`config.mk`:
```
export PLATFORM = ihp-sg13g2
export DESIGN_NAME = craps_ctrl
export DESIGN_NICKNAME = d
export VERILOG_FILES = /design/src/rtl/craps_pkg.sv /design/src/rtl/craps_ctrl_sat_counter.sv /design/src/rtl/craps_ctrl.sv
export SDC_FILE = /design/constraint.sdc
export NUM_CORES = 1
export LEC_CHECK = 0
export ABC_CLOCK_PERIOD_IN_PS = 1750
export CELL_PAD_IN_SITES_DETAIL_PLACEMENT = 0
export CELL_PAD_IN_SITES_GLOBAL_PLACEMENT = 1
export CORE_MARGIN = 20
export CORE_UTILIZATION = 44
export DETAILED_ROUTE_END_ITERATION = 10
export DONT_BUFFER_PORTS = 1
export HOLD_SLACK_MARGIN = 0.08
export PLACE_DENSITY = 0.77
export SLEW_MARGIN = 30
export SYNTH_ARGS = -nofsm -noshare
export SYNTH_HDL_FRONTEND = slang
export SYNTH_HIERARCHICAL = 1
export SYNTH_SLANG_ARGS = --single-unit
```
`constraint.sdc`:
```
create_clock -name clk -period 1.75 [get_ports clk]
set_input_delay 0.35 -clock clk [delete_from_list [all_inputs] [get_ports clk]]
set_output_delay 0.35 -clock clk [all_outputs]
set_load 0.01 [all_outputs]
```
`src/rtl/craps_pkg.sv`:
```
// craps_pkg: shared state encoding, sum width, dice limits and roll-outcome constants
package craps_pkg;
  localparam int SUM_W = 4;
  typedef enum logic [1:0] {COME_OUT = 2'b00, POINT = 2'b01, WIN = 2'b10, LOSE = 2'b11} state_t;
  localparam logic [SUM_W-1:0] NATURAL_7 = 4'd7;
  localparam logic [SUM_W-1:0] YO_11 = 4'd11;
  localparam logic [SUM_W-1:0] CRAPS_2 = 4'd2;
  localparam logic [SUM_W-1:0] CRAPS_3 = 4'd3;
  localparam logic [SUM_W-1:0] CRAPS_12 = 4'd12;
  localparam logic [2:0] DIE_MIN = 3'd1;
  localparam logic [2:0] DIE_MAX = 3'd6;
  function automatic logic die_ok(input logic [2:0] d);
    return d >= DIE_MIN && d <= DIE_MAX;
  endfunction
endpackage

```
`src/rtl/craps_ctrl_sat_counter.sv`:
```
// sat_counter: clearable up-counter that sticks at all-ones
module sat_counter #(
  parameter int W = 8
) (
  input  logic         clk,
  input  logic         rst,
  input  logic         clr,
  input  logic         inc,
  output logic [W-1:0] q
);
  // clear wins over increment; increment stops at all-ones
  always_ff @(posedge clk or negedge rst)
    if (!rst) q <= '0;
    else if (clr) q <= '0;
    else if (inc && !(&q)) q <= q + 1'b1;
endmodule

```
`src/rtl/craps_ctrl.sv`:
```
// craps_ctrl: roll edge detect, dice capture and craps game FSM with saturating tallies
module craps_ctrl
  import craps_pkg::*;
#(
  parameter int CNT_W = 8
) (
  input  logic             clk,
  input  logic             rst,
  input  logic [2:0]       dice1_in,
  input  logic [2:0]       dice2_in,
  input  logic             roll,
  input  logic             new_game,
  output logic [SUM_W-1:0] sum,
  output logic [SUM_W-1:0] point,
  output logic [1:0]       state,
  output logic             win,
  output logic             lose,
  output logic             dice_err,
  output logic [CNT_W-1:0] roll_cnt,
  output logic [CNT_W-1:0] win_cnt,
  output logic [CNT_W-1:0] loss_cnt
);
  state_t st, rolled, nxt;
  logic roll_q, roll_evt, take, acc, err;
  logic [SUM_W-1:0] s;
  assign s = SUM_W'(dice1_in) + SUM_W'(dice2_in);
  assign roll_evt = roll & ~roll_q;
  assign take = roll_evt & ~new_game & (st == COME_OUT || st == POINT);
  assign acc = take & die_ok(dice1_in) & die_ok(dice2_in);
  assign err = take & ~acc;
  assign state = st;
  // outcome of an accepted roll, then new_game priority over the roll
  always_comb begin
    rolled = st == COME_OUT
      ? ((s == NATURAL_7 || s == YO_11) ? WIN : (s == CRAPS_2 || s == CRAPS_3 || s == CRAPS_12) ? LOSE : POINT)
      : (s == point ? WIN : s == NATURAL_7 ? LOSE : POINT);
    nxt = new_game ? COME_OUT : acc ? rolled : st;
  end
  // game FSM with registered win/lose decode, sum/point capture and error pulse
  always_ff @(posedge clk or negedge rst)
    if (!rst) begin
      st <= COME_OUT;
      roll_q <= 1'b0;
      sum <= '0;
      point <= '0;
      dice_err <= 1'b0;
      win <= 1'b0;
      lose <= 1'b0;
    end else begin
      roll_q <= roll;
      st <= nxt;
      win <= nxt == WIN;
      lose <= nxt == LOSE;
      dice_err <= err;
      if (new_game) begin
        sum <= '0;
        point <= '0;
      end else if (acc) begin
        sum <= s;
        if (st == COME_OUT && rolled == POINT) point <= s;
      end
    end
  sat_counter #(.W(CNT_W)) u_roll_cnt (.clk(clk), .rst(rst), .clr(new_game), .inc(acc), .q(roll_cnt));
  sat_counter #(.W(CNT_W)) u_win_cnt (.clk(clk), .rst(rst), .clr(1'b0), .inc(acc && rolled == WIN), .q(win_cnt));
  sat_counter #(.W(CNT_W)) u_loss_cnt (.clk(clk), .rst(rst), .clr(1'b0), .inc(acc && rolled == LOSE), .q(loss_cnt));
endmodule

```
==> results of run 1 <==
cells in the final DEF, fill, tap and decap left out:
cell      count
o21ai_1      13
xor2_1        5
or4_1         1
a22oi_1       1
inv_1        11
nor4_1        3
nand4_1       6
nand2_1      20
buf_4         9
mux2_2        1
nor2b_1       7
nor2_1       14
dfrbpq_1     38
nand2b_1      1
mux2_1        2
nand3_1      15
and4_1        9
xnor2_1       3
or2_1         4
and2_1       13
nor3_1       21
a21oi_1      33
inv_2         1
or2_2         1
buf_1        18
or3_2         1
and3_1       10
a221oi_1      2
tielo        14
a21o_1        1
critical path, delay by kind of cell (launching register included):
kind	cells	cell delay [ns]
and+or+nand+nor	3	0.45
buffers and inverters	1	0.07
muxes	1	0.20
DFF	1	0.26
xor gates and xnor gates	1	0.17
AOI/OAI and AO/OA	2	0.31
metal layers:
layer,wire length [um],track usage [%],part of all wire (%),vias up
Metal4,117,0,1.7,0
Metal1,-,-,-,955
Metal3,3070,8.69,44,33
Metal2,3820,14.5,55,782
Metal5,0,0,0,-
path summary, 6_finish.rpt:
kind,end,cells past startpoint,start
max,u_win_cnt/q[6]$_DFFE_PN0P_,8,point[1]$_DFFE_PN0P_
min,roll_q$_DFF_PN0_,0,roll
max reg2reg,u_win_cnt/q[6]$_DFFE_PN0P_,8,point[1]$_DFFE_PN0P_
min reg2reg,sum[1]$_DFFE_PN0P_,2,sum[1]$_DFFE_PN0P_
max in group asynchronous,u_loss_cnt/q[1]$_DFFE_PN0P_,0,rst
min in group asynchronous,u_win_cnt/q[6]$_DFFE_PN0P_,0,rst
state kept, by name, indices dropped and copies added, names as in the netlist:
register      count
win               1
lose              1
u_win_cnt/q       8
u_roll_cnt/q      8
sum               4
dice_err          1
roll_q            1
state             2
u_loss_cnt/q      8
point             4
power groups by stage:
| stage | clock network [mW] | logic, mW | registers [mW] |
|---|---|---|---|
| floorplan | 0 | 0.0659 | 1.21 |
| global placement | 0 | 0.0820 | 1.21 |
| detailed placement | 0 | 0.0827 | 1.21 |
| CTS | 0.408 | 0.0831 | 1.20 |
| global route | 0.439 | 0.0941 | 1.20 |
| finish | 0.389 | 0.0833 | 1.20 |
cell families after synthesis:
logic type             after synthesis  synth area share [%]
AND/OR/NAND/NOR                    126                  30.8
AO/OA/AOI/OAI                       50                  12.1
flip-flops                          38                  47.9
buffers and inverters               17                  4.67
XOR/XNOR                             8                  2.99
multiplexers                         3                  1.45
other                                1                 0.187
cell type report:
class | instances | area share, %
Multi-Input combinational cell | 187 | 44.5
Inverter | 10 | 1.36
Clock buffer | 9 | 3.16
Clock inverter | 2 | 0.264
Tie cell | 14 | 2.46
Sequential cell | 38 | 45.1
Timing Repair Buffer | 18 | 3.16
metrics by stage:
stage          area (um^2)  hold WS (ns)  setup WS [ns]  power, mW  util (%)
2_1_floorplan         3980         0.295         -0.145       1.27         -
3_3_place_gp          3990         0.311        -0.0458       1.29      47.0
3_5_place_dp          3990         0.325        -0.0404       1.29      47.0
4_1_cts               4130         0.145          0.160       1.69      48.6
5_1_grt               4130         0.127         0.0284       1.73      48.6
6_report              4130         0.155          0.175       1.67      48.6
==> impl_metrics.json, run 1 <==
{
  "status": "complete, no violations",
  "ir_worst_vdd_v": 0.00207,
  "power_frac_clock_pct": 23.3,
  "track_usage_pct": 5.61,
  "cp_slowest_cell": "dfrbpq_1",
  "clk_latency_ns": 0.22,
  "dieArea_um2": 18000,
  "core_area_um2": 8490,
  "root_buffer": "buf_4",
  "multi_input_area_um2": 1840,
  "routed_wl_um": 7000,
  "clk_pin_slew_worst_paths_ns": 0.04,
  "drc": 0,
  "start_kind": "flip-flop",
  "layout.cells.non_filler": 278,
  "tritoncts": "built",
  "synth_area_leaders": "dfrbpq_1 (48%), a21oi_1 (7.7%), nor3_1 (4.9%)",
  "finalNetCount": 288,
  "drt-initial-drc-count": 72,
  "grt_pass1_wl_um": 11100,
  "cts_max_path_buffers": 2,
  "grt_pass1_vias": 1771,
  "max-cap-violations": 0,
  "path_class": "reg -> reg",
  "nWellTaps": 0,
  "ys_types": 32,
  "netSwitchingFraction_pct": 15.1,
  "holdCritPathClass": "in -> reg",
  "power_switching_uw": 252,
  "place.gp.congestion": 0.500,
  "worstPathArrival_ns": 1.68,
  "wl_per_cell_um": 25.2,
  "num_rows": 24,
  "sequentialPowerShare_pct": 71.7,
  "netlist_instances": 243,
  "drtAntennaViolNets": 0,
  "initial_core_util_pct": 45.8,
  "slew_headroom_pct": 89.9,
  "synth_seq_area_share_pct": 47.9,
  "p_per_area_nw_per_um2": 404,
  "end_kind": "flip-flop",
  "die_y_um": 134,
  "final-setup-viol-count": 0,
  "dr.pass1.iters": 4,
  "fillerInstances": 519,
  "synth_area_per_cell_um2": 16.0,
  "fmax_ghz": 0.635,
  "cp_cell_sequence": "xor2_1 > mux2_2 > a221oi_1 > o21ai_1 > inv_1 > and4_1 > and4_1 > nor3_1",
  "grt_overflow": 0,
  "place_inst": 267,
  "rsz0062_at_grt": "false",
  "critPathMaxStageDelay_ns": 0.26,
  "finalCriticalPeriod_ns": 1.58,
  "cts_made_buffers": 9,
  "power.leakage_nw": 282,
  "fin_crit_sh_pct": 90.0,
  "htreeDepth": 3,
  "antenna_found_initial": 0,
  "synth_warnings": 6,
  "final_layout_size_suffix_gt1_share_pct": 4.68,
  "die_x_um": 134,
  "num_vias": 1770,
  "p_int_mw": 1.42,
  "finalSetupTns_ns": 0,
  "synth.most_common_cell": "dfrbpq_1",
  "grt_max_degree": 39,
  "cts_sinks": 38,
  "diodes": 0,
  "seqCellArea_um2": 1860,
  "synth_top_area_cell": "dfrbpq_1",
  "tightest_slew_ns": 0.253,
  "postCtsSetupRepairBufs": 0,
  "cts_resized": 0,
  "crit_top_cell": "and4_1",
  "drv_fanout": 0,
  "synthFlopType": "dfrbpq_1",
  "area_growth_pct": 6.21,
  "io_pins": 47,
  "required_ns": 1.85,
  "synth_seq_cells": 38,
  "comb_power_share_pct": 5.0,
  "hold_violations": 0,
  "drv_slew": 0,
  "crit_path_max_fanout": 7,
  "io_buffers": 0,
  "rrSetupSlack_ns": 0.17,
  "routed_via_density": 6.37,
  "fin_skew_ns": 0.00486,
  "yosysTopAreaCellShare_pct": 47.9,
  "dp_hpwl_um": 5250,
  "synth_commonest_cells": "dfrbpq_1 (38), a21oi_1 (33), nor3_1 (21), nand2_1 (20), nand3_1 (15)",
  "ctsHoldBuffers": 0,
  "synth_area_um2": 3890
}
No activity file was read; power rests on OpenSTA's default activity.
==> run 2: changes to the inputs <==
--- a/config.mk
+++ b/config.mk
@@ -5,7 +5,7 @@
 export SDC_FILE = /design/constraint.sdc
 export NUM_CORES = 1
 export LEC_CHECK = 0
-export ABC_CLOCK_PERIOD_IN_PS = 1750
+export ABC_CLOCK_PERIOD_IN_PS = 1300
 export CELL_PAD_IN_SITES_DETAIL_PLACEMENT = 0
 export CELL_PAD_IN_SITES_GLOBAL_PLACEMENT = 1
 export CORE_MARGIN = 20
==> constraint.sdc (replaced) <==
create_clock -name clk -period 1.3 [get_ports clk]
set_input_delay 0.26 -clock clk [delete_from_list [all_inputs] [get_ports clk]]
set_output_delay 0.26 -clock clk [all_outputs]
set_load 0.01 [all_outputs]
==> impl_metrics.json, run 2 (synthesis gave the netlist of run 1 again) <==
{
  "num_rows": 24,
  "violations": "negative setup slack",
  "regToRegStartpoint": "point[1]$_DFFE_PN0P_",
  "area_growth_pct": 18.9,
  "rrSetupSlack_ns": -0.20,
  "dr_wl_metal3_um": 3430,
  "antenna_found_initial": 0,
  "routed_via_density": 6.17,
  "num_vias": 1950,
  "routed_wl_um": 7630,
  "required_ns": 1.40,
  "hold_violations": 0,
  "power.leakage_nw": 259,
  "tritoncts": "built",
  "drv_fanout": 0,
  "grt_overflow": 0,
  "top_regs": "u_loss_cnt/q (8), u_roll_cnt/q (8), u_win_cnt/q (8)",
  "wl_metal4_um": 116,
  "mostFrequentLayoutCell": "buf_1",
  "end_kind": "flip-flop",
  "slew_headroom_pct": 90.8,
  "initial_core_util_pct": 45.8,
  "finalNetCount": 326,
  "die_y_um": 134,
  "hp-start": "new_game",
  "layout_setup_ws_ns": -0.198,
  "status": "complete, but fails checks",
  "drtAntennaViolNets": 0,
  "finalCriticalPeriod_ns": 1.50,
  "multi_input_area_um2": 1950,
  "io_buffers": 0,
  "start_kind": "flip-flop",
  "comb_power_share_pct": 6.7,
  "clk_pin_slew_worst_paths_ns": 0.04,
  "drt-initial-drc-count": 146,
  "netSwitchingFraction_pct": 15.3,
  "grt_pass1_wl_um": 11800,
  "grt_max_degree": 39,
  "die_x_um": 134,
  "power_switching_uw": 348,
  "fin_skew_ns": 0.00483,
  "wl_per_cell_um": 24.2,
  "layout_common_cells": "buf_1 (40), dfrbpq_1 (36), a21oi_1 (26)",
  "reg2reg_depth": 10,
  "nWellTaps": 0,
  "crit_path_max_fanout": 3,
  "hold_ws_ns": 0.0957,
  "fmax_ghz": 0.667,
  "io_pins": 47,
  "grt_pass1_vias": 1864,
  "dieArea_um2": 18000,
  "layout.cells.non_filler": 316,
  "finalPower_mw": 2.28,
  "dp_hpwl_um": 5430,
  "rsz0062_at_grt": "true",
  "holdCritPathClass": "in -> reg",
  "route.layer.metal2.wl_um": 4090,
  "path_class": "reg -> reg",
  "hold_depth": 1,
  "track_usage_pct": 5.95,
  "clk_latency_ns": 0.22,
  "max-cap-violations": 0,
  "place.gp.congestion": 0.504,
  "p_per_area_nw_per_um2": 494,
  "htreeDepth": 3,
  "final_layout_size_suffix_gt1_share_pct": 14.9,
  "p_int_mw": 1.93,
  "fillerInstances": 493,
  "core_area_um2": 8490,
  "sequentialPowerShare_pct": 70.5,
  "min_to": "u_roll_cnt/q[1]$_DFFE_PN0P_",
  "power_frac_clock_pct": 22.8,
  "seqCellArea_um2": 1870,
  "fin_crit_sh_pct": 115,
  "ir_worst_vdd_v": 0.00747,
  "cts_max_path_buffers": 2,
  "place_inst": 288,
  "tightest_slew_ns": 0.230,
  "cts_sinks": 38,
  "final-setup-viol-count": 17,
  "cts_made_buffers": 9,
  "worstPathArrival_ns": 1.59,
  "r2r-end": "u_win_cnt/q[3]$_DFFE_PN0P_",
  "preCtsSetupSlack_ns": -0.428,
  "root_buffer": "buf_4",
  "drc": 0,
  "diodes": 0,
  "drv_slew": 0,
  "dr.pass1.iters": 4
}
-- run 2: worst max-delay path, stage by stage (launching register included) --
cell      delay [ns]
dfrbpq_2        0.20
xor2_1          0.13
mux2_2          0.20
a221oi_1        0.14
buf_2           0.12
o21ai_1         0.07
inv_1           0.05
buf_2           0.08
nand4_1         0.18
a21oi_1         0.12
a21oi_1         0.08
-- run 2: cell type report --
cell class / count / area share (%)
Tie cell: 14 / 2.20
Multi-Input combinational cell: 187 / 42.1
Inverter: 10 / 1.45
Sequential cell: 38 / 40.4
Timing Repair Buffer: 56 / 10.8
Clock inverter: 2 / 0.236
Clock buffer: 9 / 2.83
-- run 2: per-stage QoR --
| step | instance area (um^2) | util (%) | TNS (ns) |
|---|---|---|---|
| after global placement | 4150 | 48.9 | -6.92 |
| after floorplan | 3990 | - | -6.63 |
| after CTS | 4410 | 51.9 | -2.30 |
| final | 4620 | 54.4 | -2.46 |
| after detailed placement | 4150 | 48.9 | -7.74 |
| after global routing | 4620 | 54.4 | -4.44 |
-- run 2: worst max path at each step --
stage                              start                          end  slack (ns)
CTS                 point[1]$_DFFE_PN0P_  u_loss_cnt/q[3]$_DFFE_PN0P_       -0.18
floorplan                    dice2_in[1]  u_loss_cnt/q[6]$_DFFE_PN0P_       -0.50
global placement             dice1_in[1]  u_loss_cnt/q[3]$_DFFE_PN0P_       -0.37
finish              point[1]$_DFFE_PN0P_   u_win_cnt/q[3]$_DFFE_PN0P_       -0.20
detailed placement           dice1_in[1]  u_loss_cnt/q[3]$_DFFE_PN0P_       -0.43
global route        point[1]$_DFFE_PN0P_   u_win_cnt/q[3]$_DFFE_PN0P_       -0.29
-- run 2: what timing repair did --
action	in CTS	in global routing
setup buffers	6	8
setup endpoints to repair	26	30
pin swaps	13	11
hold endpoints to repair	1	8
hold buffers	1	3
gates resized for setup	14	22
-- run 2: power groups by stage --
stage / Sequential (mW) / Clock (mW) / Combinational [mW]
6_report: 1.61 / 0.520 / 0.153
5_1_grt: 1.61 / 0.584 / 0.171
4_1_cts: 1.61 / 0.541 / 0.134
3_5_place_dp: 1.63 / 0 / 0.126
3_3_place_gp: 1.63 / 0 / 0.125
2_1_floorplan: 1.63 / 0 / 0.0896
-- run 2: layer usage --
layer	global-route usage, %	share of wire, %	vias up
Metal4	0	1.5	0
Metal2	15.3	54	887
Metal5	0	0	-
Metal1	-	-	1031
Metal3	9.25	45	32
